<file path="config.mk">
export PLATFORM = asap7
export DESIGN_NAME = uart_tx_fifo
export DESIGN_NICKNAME = d
export VERILOG_FILES = /design/src/rtl/uart_tx_fifo.sv
export SDC_FILE = /design/constraint.sdc
export NUM_CORES = 1
export LEC_CHECK = 0
export ABC_AREA = 1
export ABC_CLOCK_PERIOD_IN_PS = 320
export BUFFER_PORTS_ARGS = -buffer_cell BUFx3_ASAP7_75t_R
export CAP_MARGIN = 20
export CORE_ASPECT_RATIO = 1.1
export CORE_UTILIZATION = 35
export CORNER = TC
export DETAILED_ROUTE_END_ITERATION = 10
export PLACE_DENSITY = 0.59
export SLEW_MARGIN = 20
export SYNTH_ARGS = -nofsm -noshare
export SYNTH_HDL_FRONTEND = slang
export SYNTH_SLANG_ARGS = --single-unit
</file>
<file path="constraint.sdc">
# times in ps, capacitances in fF
create_clock -name inclk -period 320 [get_ports inclk]
set_clock_uncertainty 5 [all_clocks]
set_input_delay 16 -clock inclk [delete_from_list [all_inputs] [get_ports inclk]]
set_output_delay 16 -clock inclk [all_outputs]
set_load 2 [all_outputs]
</file>
<file path="src/rtl/uart_tx_fifo.sv">
// Circular byte FIFO feeding a uart transmitter over a tx_req/tx_ack handshake.
// Occupancy is tracked in count; full/empty derive from it, never from the pointers.
module uart_tx_fifo #(
    parameter int unsigned DEPTH = 16,
    parameter int unsigned AW    = 4
) (
    input  logic          inclk,
    input  logic          rst,
    input  logic          wr_en,
    input  logic [7:0]    wr_data,
    input  logic          flush,
    input  logic          ovf_clr,
    output logic          full,
    output logic          empty,
    output logic [AW:0]   count,
    output logic          ovf,
    output logic [7:0]    tx_data,
    output logic          tx_req,
    input  logic          tx_ack
);

    localparam logic [AW:0] FullCount = (AW + 1)'(DEPTH);

    typedef enum logic [1:0] {StIdle, StReq, StRelease} state_e;

    state_e          state_q, state_d;
    logic [7:0]      mem_q [DEPTH];
    logic [AW-1:0]   wp_q, wp_d;
    logic [AW-1:0]   rp_q, rp_d;
    logic [AW:0]     count_q, count_d;
    logic            ovf_q, ovf_d;
    logic [7:0]      tx_data_q, tx_data_d;

    logic            do_write;
    logic            drop;
    logic            pop;
    logic            load;

    assign full    = (count_q == FullCount);
    assign empty   = (count_q == '0);
    assign count   = count_q;
    assign ovf     = ovf_q;
    assign tx_data = tx_data_q;
    assign tx_req  = (state_q == StReq);

    // A dropped write is judged on the registered count, so a same-cycle pop does not rescue it.
    assign do_write = wr_en && !full && !flush && !rst;
    assign drop     = wr_en && full && !flush;
    assign pop      = (state_q == StReq) && tx_ack && !flush;

    always_comb begin
        state_d = state_q;
        load    = 1'b0;
        case (state_q)
            StIdle: begin
                if (!empty && !tx_ack) begin
                    load    = 1'b1;
                    state_d = StReq;
                end
            end
            StReq: begin
                if (tx_ack) begin
                    state_d = StRelease;
                end
            end
            StRelease: begin
                // count_q already reflects the pop taken on the REQ -> RELEASE edge.
                if (!tx_ack) begin
                    if (count_q != '0) begin
                        load    = 1'b1;
                        state_d = StReq;
                    end else begin
                        state_d = StIdle;
                    end
                end
            end
            default: state_d = StIdle;
        endcase
        if (flush) begin
            load    = 1'b0;
            state_d = StRelease;
        end
    end

    always_comb begin
        wp_d      = wp_q;
        rp_d      = rp_q;
        count_d   = count_q;
        tx_data_d = tx_data_q;
        ovf_d     = ovf_q;

        if (do_write) begin
            wp_d = wp_q + 1'b1;
        end
        if (pop) begin
            rp_d = rp_q + 1'b1;
        end
        case ({do_write, pop})
            2'b10:   count_d = count_q + 1'b1;
            2'b01:   count_d = count_q - 1'b1;
            default: count_d = count_q;
        endcase
        if (flush) begin
            wp_d    = '0;
            rp_d    = '0;
            count_d = '0;
        end

        if (load) begin
            tx_data_d = mem_q[rp_q];
        end

        if (drop) begin
            ovf_d = 1'b1;
        end else if (ovf_clr) begin
            ovf_d = 1'b0;
        end
    end

    always_ff @(posedge inclk) begin
        if (rst) begin
            state_q   <= StIdle;
            wp_q      <= '0;
            rp_q      <= '0;
            count_q   <= '0;
            ovf_q     <= 1'b0;
            tx_data_q <= 8'h00;
        end else begin
            state_q   <= state_d;
            wp_q      <= wp_d;
            rp_q      <= rp_d;
            count_q   <= count_d;
            ovf_q     <= ovf_d;
            tx_data_q <= tx_data_d;
        end
    end

    always_ff @(posedge inclk) begin
        if (do_write) begin
            mem_q[wp_q] <= wr_data;
        end
    end

endmodule

</file>
# --- Word level (Yosys, flattened, before mapping) ---
# Memories as Yosys holds them, arrays and structs flattened. A register that Yosys moved wholly into a read port is not among the register bits.
# Cells that the tools add are included.
classes:
  add_sub_neg: 4
  mul: 0
  div: 0
  n_lt_le_gt_ge: 0
  eq_ne: 11
  shifts: 0
  muxes: 16
  bitwise_logic: 0
  reduce_logical: 21
ops:
  columns: ["op", "count"]
  rows:
  - ["5-bit one-hot mux with 2 select lines", 1]
  - ["1-bit two-way mux", 9]
  - ["4-bit by 1-bit adder with 4-bit output, second input constant", 2]
  - ["1-bit logical AND", 8]
  - ["2-bit two-way mux", 4]
  - ["3-bit != test, second input constant", 2]
  - ["2-bit one-hot mux with 3 select lines", 1]
  - ["3-bit AND reduction", 2]
  - ["5-bit by 1-bit adder with 5-bit output, second input constant", 1]
  - ["5-bit == test, second input constant", 1]
  - ["1-bit zero test", 5]
  - ["5-bit zero test", 1]
  - ["5-bit nonzero test", 1]
  - ["5-bit by 1-bit subtractor with 5-bit output, second input constant", 1]
  - ["2-bit by 1-bit == test with 1-bit output, second input constant", 2]
  - ["2-bit == test, second input constant", 2]
  - ["2-bit != test, second input constant", 2]
  - ["2-bit nonzero test", 2]
  - ["3-bit by 2-bit != test with 1-bit output, second input constant", 1]
  - ["2-bit zero test", 1]
  - ["2-bit by 1-bit != test with 1-bit output, second input constant", 1]
  - ["1-bit one-hot mux with 2 select lines", 1]
  - ["2-bit OR reduction", 1]
word_totals:
  regBits: 16
  latchBits: 0
  ramBits: 128
  romBits: 0
  in_bits: 14
  output_inout_bits: 17
  wordCells: 59
  n_memories: 1
mem_list:
  columns: ["name", "words", "word_bits", "read_ports", "rd_ports_with_merged_regs", "wr", "line", "source"]
  rows:
  - ["mem_q", 16, 8, 1, 1, 1, "27", "logic [7:0] mem_q [DEPTH];"]

# --- Logic depth before layout (Yosys ltp) ---
# Gate-level depths: netlist of the first run.
depth:
  depth_word: 7
  mapped_depth: 11
  mapped_depth_nobuf: 11

# --- Worst setup path before layout of the first run ---
# OpenSTA, ideal clock, no wires.
synth_timing:
  path_type: "register to register"
  start: "register count_q[2], in the netlist count[2]"
  end: "register count_q[4], in the netlist count[4]"
  setup_ps: 20.4
  arrival_time_ps: 311.6
  required_ps: 294.6
  setup_slack_ps: -17.0
  stages_incl_launch_ff: 11
  n_path_buf: 0
  period_less_slack_ps: 337.0
  path_cell_list: "DFFHQNx1 -> NAND2x2 -> NOR3x1 -> OAI21x1 -> INVx1 -> FAx1 -> AOI21x1 -> AOI21x1 -> NAND2x1 -> AND2x2 -> NOR2x1"
synth_via:
  elab_chain_cells: 7
  word_cells_on_any_way: 11
  classes_between: "add/sub: 2; eq/ne: 3; mux: 1; reduce/logical: 5"
synth_lines:
  columns: ["item", "line", "source"]
  rows:
  - ["from (decl)", "30", "logic [AW:0] count_q, count_d;"]
  - ["from (signal assigned)", "132", "count_q <= count_d;"]
  - ["5-bit == test (*)", "39", "assign full = (count_q == FullCount);"]
  - ["named net full", "13", "output logic full,"]
  - ["1-bit zero test (*)", "47", "assign do_write = wr_en && !full && !flush && !rst;"]
  - ["1-bit logical AND (*) (3 in series)", "47", null]
  - ["2-bit by 1-bit == test with 1-bit output / 2-bit == test (equally long branches)", "98", "case ({do_write, pop})"]
  - ["5-bit one-hot mux with 2 select lines / 2-bit nonzero test (equally long branches)", null, null]
# The timed path passes the listed nets; every way through them passes the cells marked *.
# A chain may end at the register's enable or synchronous reset.

# --- Worst setup path after layout of the first run ---
layout_timing:
  start: "register count_q[3], in the netlist count[3]"
  end: "memory mem_q[14][2]"
layout_via:
  elab_chain_cells: 7
layout_lines:
  columns: ["item", "line", "source"]
  rows:
  - ["5-bit == test", "39", null]
  - ["1-bit zero test", "47", null]
  - ["1-bit logical AND (3 in series)", "47", null]
  - ["1-bit two-way mux", "139", "if (do_write) begin"]
  - ["1-bit two-way mux (not written as such)", "140", "mem_q[wp_q] <= wr_data;"]
  - ["to (decl)", "27", null]
# Every way passes these cells.

==> results of run 1 <==
==> state kept, by name, indices dropped and copies added, names as in the netlist <==
name     count
tx_data      8
ovf          1
count        5
rp_q         4
mem_q      128
state_q      2
wp_q         4
==> logic make-up (layout without fill, tap and decap cells) <==
| kind of cell | Yosys count | count (layout) | synth area share |
|---|---|---|---|
| compound gates | 296 | 296 | 0.288 |
| simple gates | 267 | 267 | 0.233 |
| flops | 152 | 152 | 0.411 |
| buf+inv | 94 | 152 | 0.0647 |
| fa+ha+maj | 1 | 1 | 0.00189 |
| xor+xnor | 1 | 1 | 0.00149 |
==> through the flow <==
step	utilization	hold WS (ps)	setup TNS, ps	area [µm²]	power [mW]
after floorplan	-	19.2	-25.7	108	0.666
after global placement	0.368	44.1	0	111	0.682
after detailed placement	0.368	43.5	0	111	0.681
after CTS	0.399	0.481	0	120	1.34
after global routing	0.399	2.07	0	121	1.36
final	0.399	3.57	0	121	1.34
==> path summary, 6_finish.rpt <==
kind,endpoint,slack (ps),cells past startpoint
worst max-delay path,mem_q[14][2],16,8
worst min-delay path,count[4],4,6
worst max register to register,mem_q[14][2],16,8
worst min register to register,mem_q[12][1],60,2
==> per-layer routing <==
layer  wire length [µm]  vias up  GRT usage
M3                 1050      238      0.143
M6                    0        0          0
M7                    0        -          0
M2                  936     3904      0.165
M5                   30        0     0.0158
M1                    -     2789          -
M4                  110       26     0.0146
==> what timing repair did <==
item                                    CTS  global route
endpoints found under the setup margin    0             1
hold buffers                             30             0
endpoints found under the hold margin   148             0
setup buffers                             0             1
==> layout make-up <==
cell class	count	area (µm²)	area share
sequential	152	44.3	0.368
multi-input combinational	565	56.5	0.469
inverter	40	1.79	0.0149
tap	134	3.91	0.0324
clock inverter	8	1.36	0.0112
timing repair buffer	80	6.68	0.0554
clock buffer	24	5.96	0.0495
==> power groups by stage <==
stage	clock network, mW	logic, mW	registers (mW)
after floorplan	0	0.0597	0.606
after global placement	0	0.0745	0.607
after detailed placement	0	0.0745	0.607
after CTS	0.676	0.0807	0.588
after global routing	0.692	0.0842	0.587
final	0.671	0.0797	0.588
==> Yosys cell counts (all sizes together), types with 12 or more instances <==
master	instances	area [µm²]
AND3	12	1.28
AND2	13	1.31
NAND2	136	12.8
NOR2	77	6.85
OA21	148	15.1
DFFHQN	152	44.3
OAI21	22	2.57
AO21	64	5.64
OR3	24	2.10
BUF	54	5.18
AOI21	53	6.18
INV	40	1.79
==> worst max-delay path, delay by kind of cell (launching register included) <==
kind	cells	cell delay [ps]
buffers and inverters	1	33
flip-flops	1	67
AND/OR/NAND/NOR	5	123
AO/OA/AOI/OAI	2	51
==> impl_metrics.toml, run 1 <==
[status]
status = "complete, no violations"

[synthesis]
synth_nets = 826
avgSynthCellArea_um2 = 0.133
yosysWarnings = 1
synth_async_sr_flop_share = 0
seq_area_frac_synth = 0.411
synth_cells = 811
synth_cell_types = 32
syn_area_um2 = 108
synth-main-ff-cell = "DFFHQNx1"
synth-seq-cells = 152

[floorplan]
die_w_um = 18.7
die_area_um2 = 382
initial_core_util = 0.357
pin_count = 31
die_y_um = 20.4
row_count = 67
coreArea_um2 = 302

[place]
dp_hpwl_mm = 1.34
dp_slack_ps = 13.8
finalWeightedCongestion = 0.538
place_inst = 940
portBuffers = 30

[timing]
hold_viol = 0
rsz0062_at_grt = "false"
tightest_slew_ps = 125
drv_slew = 0
slew-limit-headroom = 0.610
setup_viol = 0
min_period_ps = 304
min_period_over_period = 0.949
max_freq_mhz = 3290
fin_ws_ps = 16.3

[power]
switching_share = 0.224
p_comb_frac = 0.060
intPower_mw = 1.04
p_clk_frac = 0.501
leakage_nw = 126
p_seq_frac = 0.439
power_switching_uw = 300
powerDensity_nw_per_um2 = 11100
ir_drop_mv = 4.11

[global_route]
grt_pass1_vias = 6302
grt_pass1_wl_mm = 3.33
track_usage = 0.0699
grt_start_max_net_pins = 55
grt-ovfl-total = 0

[worst_hold_path]
holdCritPathClass = "input port to flip-flop"
min-delay-start = "flush"

[detailed_routing]
via_per_inst = 6.94
drtPass1Iterations = 3
drc = 0
drtIter0Drc = 125
vias = 6957
drt-total-wl_mm = 2.13
ant_nets = 0
avgRoutedWirePerCell_um = 2.12

[clocking]
clock_path_buffers = 2
cts_buffers = 17
clk_pin_slew_ps = 18
insertion_delay_ps = 86
htreeDepth = 4
cts-root-buf = "BUFx4"
cts_sinks = 152
cts_tree = "built"
cts_resized = 0

[cells_and_area]
insertedDiodeCount = 0
drive_gt1_frac = 0.350
stdcell_count = 1003
final_common_cell = "DFFHQNx1"
layout_common_cells = "DFFHQNx1, OA21x2, NAND2x1"
area_growth_pct = 11.8
nets = 871
n_fill_cell = 1429

[worst_setup_path]
cp_slowest_cell = "DFFHQNx1"
crit_type = "flip-flop to flip-flop"
crit_path_frequent_cell = "NAND2x2"
worstPathMaxFanout = 16
r2r-start = "count[3]"
critPathMaxStageDelay_ps = 67
crit_chain = "NAND2x2 -> NOR2x2 -> AOI21x1 -> BUFx3 -> AND2x4 -> NAND2x2 -> NAND2x1 -> OA21x2"
crit_path_start = "count[3]"
cp.required_ps = 386
critPathCaptureType = "flip-flop"
cp-start-kind = "flip-flop"
cp.arrival_ps = 370

[job]
cap_violations = 0
No activity file was read; power rests on OpenSTA's default activity.
==> run 2: changes to the inputs <==
- BUFFER_PORTS_ARGS: -buffer_cell BUFx3_ASAP7_75t_R -> -buffer_cell BUFx2_ASAP7_75t_R
- GPL_TIMING_DRIVEN: default -> 0
==> impl_metrics.toml, run 2 (synthesized netlist as in run 1, its figures left out) <==
[clocking]
cts_buffers = 17
clock_path_buffers = 2
cts_sinks = 152
insertion_delay_ps = 87
clk_pin_slew_ps = 18
htreeDepth = 4
cts_tree = "built"
cts-root-buf = "BUFx4"

[cells_and_area]
largest_register_ffs = 128
n_fill_cell = 1503
final_common_cell = "DFFHQNx1"
seq_area_um2 = 44.3
area_growth_pct = 17.0
multi_input_area_um2 = 56.5
nets = 930
drive_gt1_frac = 0.392
layout_common_cells = "DFFHQNx1, OA21x2, NAND2x1"
final_area_um2 = 126
insertedDiodeCount = 0
stdcell_count = 1062
top_register = "mem_q"

[timing]
min_period_ps = 312
hold_viol = 0
setup_viol = 0
min_period_over_period = 0.975
slew-limit-headroom = 0.696
fin_ws_ps = 8.03
tightest_slew_ps = 97.2
max_freq_mhz = 3210
drv_slew = 0

[worst_hold_path]
hold_path_depth = 4
holdCritPathClass = "input port to flip-flop"
min-delay-start = "wr_data[3]"
hold-path-endpoint = "mem_q[15][3]"

[worst_setup_path]
cp.required_ps = 388
crit_type = "flip-flop to flip-flop"
worstPathMaxFanout = 10
reg2reg_to = "mem_q[0][6]"
critPathMaxStageDelay_ps = 67
r2r-start = "count[3]"
reg2reg_depth = 8
critPathCaptureType = "flip-flop"
regToRegSetupSlack_ps = 8
crit_path_frequent_cell = "NAND2x2"
cp_slowest_cell = "DFFHQNx1"
cp-start-kind = "flip-flop"
cp.arrival_ps = 380
crit_path_start = "count[3]"
crit_chain = "NAND2x2 -> NOR2x2 -> AOI21x1 -> AND3x4 -> NAND2x2 -> BUFx3 -> NAND2x1 -> OA21x2"

[detailed_routing]
vias = 7346
drt-total-wl_mm = 2.52
ant_nets = 0
drtPass1Iterations = 3
via_per_inst = 6.92
drtIter0Drc = 146
drc = 0
avgRoutedWirePerCell_um = 2.37

[status]
status = "complete, no violations"

[global_route]
grt_start_max_net_pins = 17
grt_pass1_vias = 6518
grt_pass1_wl_mm = 3.80
grt-ovfl-total = 0
track_usage = 0.0830

[place]
dp_slack_ps = -35.1
place_inst = 974
portBuffers = 29
finalWeightedCongestion = 0.574
dp_hpwl_mm = 1.72
dpl_cell_area_um2 = 114

[floorplan]
coreArea_um2 = 302
die_w_um = 18.7
die_area_um2 = 382
die_y_um = 20.4
initial_core_util = 0.357
pin_count = 31
row_count = 67

[power]
leakage_nw = 136
powerDensity_nw_per_um2 = 10900
ir_drop_mv = 5.34

[job]
cap_violations = 0
run 2: how the worst max path moves through the flow:
stage / end / slack (ps) / cells past startpoint
after global placement: count[4] / -32 / 10
after detailed placement: count[4] / -35 / 10
after floorplan: count[4] / -17 / 10
final: mem_q[0][6] / 8 / 8
after global routing: mem_q[14][5] / -0.4 / 9
after CTS: mem_q[5][6] / 0.3 / 9
run 2: routing by layer:
metal / vias to the layer above / share of wire / GRT usage / wire length (µm)
M6: 0 / 0 / 0 / 0
M1: 2907 / - / - / -
M7: - / 0 / 0 / 0
M4: 26 / 0.051 / 0.0154 / 129
M5: 0 / 0.012 / 0.0171 / 29
M2: 4153 / 0.43 / 0.202 / 1080
M3: 260 / 0.51 / 0.169 / 1280
run 2: metrics by stage:
stage          utilization  setup TNS, ps  total power, mW  hold slack, ps
6_report             0.418              0             1.38           0.892
5_1_grt              0.418         -0.474             1.41           0.901
4_1_cts              0.414              0             1.39           0.200
3_5_place_dp         0.377           -250            0.684            44.0
3_3_place_gp         0.377           -270            0.683            44.2
2_1_floorplan            -          -25.7            0.666            19.2
run 2: critical path: cells and delay by family (launching register included):
family                 cells  cell delay (ps)
AND/OR/NAND/NOR            5              131
flip-flops                 1               67
AO/OA/AOI/OAI              2               53
buffers and inverters      1               36
run 2: area by class of cell:
| class | count | share of cell area |
|---|---|---|
| Buffer | 50 | 0.0383 |
| Clock buffer | 24 | 0.0510 |
| Clock inverter | 8 | 0.0131 |
| Inverter | 40 | 0.0143 |
| Multi-Input combinational cell | 565 | 0.448 |
| Sequential cell | 152 | 0.352 |
| Tap cell | 134 | 0.0310 |
| Timing Repair Buffer | 89 | 0.0529 |
run 2: report_power, final:
group | internal (mW) | switching (mW) | total [mW] | leakage [nW]
sequential | 0.579 | 0.00870 | 0.587 | 32.6
clock | 0.451 | 0.257 | 0.708 | 11.0
combinational | 0.0431 | 0.0422 | 0.0854 | 92.2
run 2: what timing repair did:
action                                 4_1_cts  5_1_grt
endpoints found under the hold margin       70        4
pin swaps                                    3        6
hold buffers                                39        2
setup endpoints to repair                   34       34
setup buffers                                3       10
gates resized for setup                      1        1
cloned                                       0        6
==> run 3: changes to the inputs <==
- CORE_UTILIZATION: 35 -> 40
==> impl_metrics.toml, run 3 (synthesized netlist as in run 1, its figures left out) <==
[status]
status = "complete, no violations"

[place]
place_inst = 966
finalWeightedCongestion = 0.584
portBuffers = 29
dp_hpwl_mm = 1.70

[clocking]
cts_tree = "built"
clock_path_buffers = 2
cts_buffers = 17
cts-root-buf = "BUFx4"
htreeDepth = 4
insertion_delay_ps = 87
cts_sinks = 152
clk_pin_slew_ps = 17

[timing]
max_freq_mhz = 3230
rsz0062_at_grt = "true"
drv_slew = 0
min_period_over_period = 0.967
setup_viol = 0
min_period_ps = 309
hold_viol = 0
tightest_slew_ps = 103
slew-limit-headroom = 0.678
whs_ps = 2.03

[worst_setup_path]
cp.arrival_ps = 377
critPathMaxStageDelay_ps = 65
cp.required_ps = 388
cp_num_buf_inv = 2
crit_chain = "NAND2x1 -> NOR2x2 -> AOI21x1 -> BUFx6f -> AND2x4 -> NAND2x2 -> BUFx6f -> NAND2x1 -> OA21x2"
critPathCaptureType = "flip-flop"
crit_type = "flip-flop to flip-flop"
cp-start-kind = "flip-flop"
cp_slowest_cell = "DFFHQNx1"
critPathTopFamily = "simple AND/OR/NAND/NOR gates"
worstPathMaxFanout = 10

[detailed_routing]
drt-total-wl_mm = 2.46
drtIter0Drc = 132
avgRoutedWirePerCell_um = 2.34
drc = 0
via_per_inst = 7.05
ant_nets = 0
vias = 7410
drtPass1Iterations = 4

[power]
power_switching_uw = 294
p_seq_frac = 0.477
leakage_nw = 132
switching_share = 0.239
powerDensity_nw_per_um2 = 9980
ir_drop_mv = 5.71
p_comb_frac = 0.069
p_clk_frac = 0.454
intPower_uw = 938

[floorplan]
die_area_um2 = 339
die_y_um = 19.2
die_w_um = 17.7
row_count = 63
coreArea_um2 = 265
initial_core_util = 0.406
pin_count = 31

[global_route]
grt_start_max_net_pins = 17
grt_pass1_wl_mm = 3.65
grt-ovfl-total = 0
grt_pass1_vias = 6479
track_usage = 0.0895

[cells_and_area]
layout_common_cells = "DFFHQNx1, OA21x2, NAND2x1"
stdcell_count = 1051
insertedDiodeCount = 0
largest_register_ffs = 128
drive_gt1_frac = 0.390
area_growth_pct = 14.5
final_common_cell = "DFFHQNx1"
nets = 928
top_register = "mem_q"

[worst_hold_path]
holdCritPathClass = "input port to flip-flop"

[job]
cap_violations = 0
[run 3: repair_timing]
item / in CTS / in global routing
gates resized for setup: 1 / 1
setup buffers: 3 / 4
hold endpoints to repair: 70 / 3
pin swaps: 2 / 3
cloned: 0 / 2
setup endpoints to repair: 24 / 15
hold buffers: 43 / 2
[run 3: final cells by class]
class | instances | area (µm²)
plain buffers | 54 | 5.18
inverters | 40 | 1.81
repair buffers | 83 | 6.15
flip-flops and latches | 152 | 44.3
multi-input cells | 565 | 56.5
well taps | 126 | 3.67
clock inverters | 9 | 1.15
clock buffers | 22 | 4.59
fillers | 1347 | 142
[run 3: path summary, 6_finish.rpt]
kind / slack, ps / start / cells past startpoint / end
worst max-delay path: 11 / count[0] / 9 / mem_q[5][5]
worst min-delay path: 2 / rst / 5 / tx_data[0]
worst max register to register: 11 / count[0] / 9 / mem_q[5][5]
worst min register to register: 60 / mem_q[11][6] / 2 / mem_q[11][6]
[run 3: layer usage]
metal	up-vias	routed length, µm	track usage
M1	2902	-	-
M2	4159	1040	0.215
M3	321	1240	0.183
M4	28	154	0.0204
M5	0	27	0.0155
M6	0	0	0
M7	-	0	0
[run 3: stage by stage]
stage / setup WS [ps] / cell area [µm²] / power (mW) / setup TNS [ps] / util
after global routing: -1.27 / 123 / 1.26 / -1.27 / 0.465
after floorplan: -17.0 / 108 / 0.666 / -25.7 / -
final: 10.5 / 123 / 1.23 / 0 / 0.465
after CTS: 4.54 / 123 / 1.24 / 0 / 0.462
after global placement: -30.7 / 114 / 0.684 / -102 / 0.428
after detailed placement: -33.7 / 114 / 0.684 / -104 / 0.428
[run 3: power by group through the flow]
stage          Clock, mW  Combinational [mW]  Sequential (mW)
6_report           0.559              0.0851            0.588
5_1_grt            0.580              0.0892            0.587
4_1_cts            0.562              0.0847            0.589
3_5_place_dp           0              0.0766            0.607
3_3_place_gp           0              0.0764            0.607
2_1_floorplan          0              0.0597            0.606
[run 3: worst reg2reg max path, stage by stage, from the launching register on]
cell	delay (ps)
DFFHQNx1	65
NAND2x1	32
NOR2x2	21
AOI21x1	25
BUFx6f	27
AND2x4	25
NAND2x2	21
BUFx6f	38
NAND2x1	14
OA21x2	23
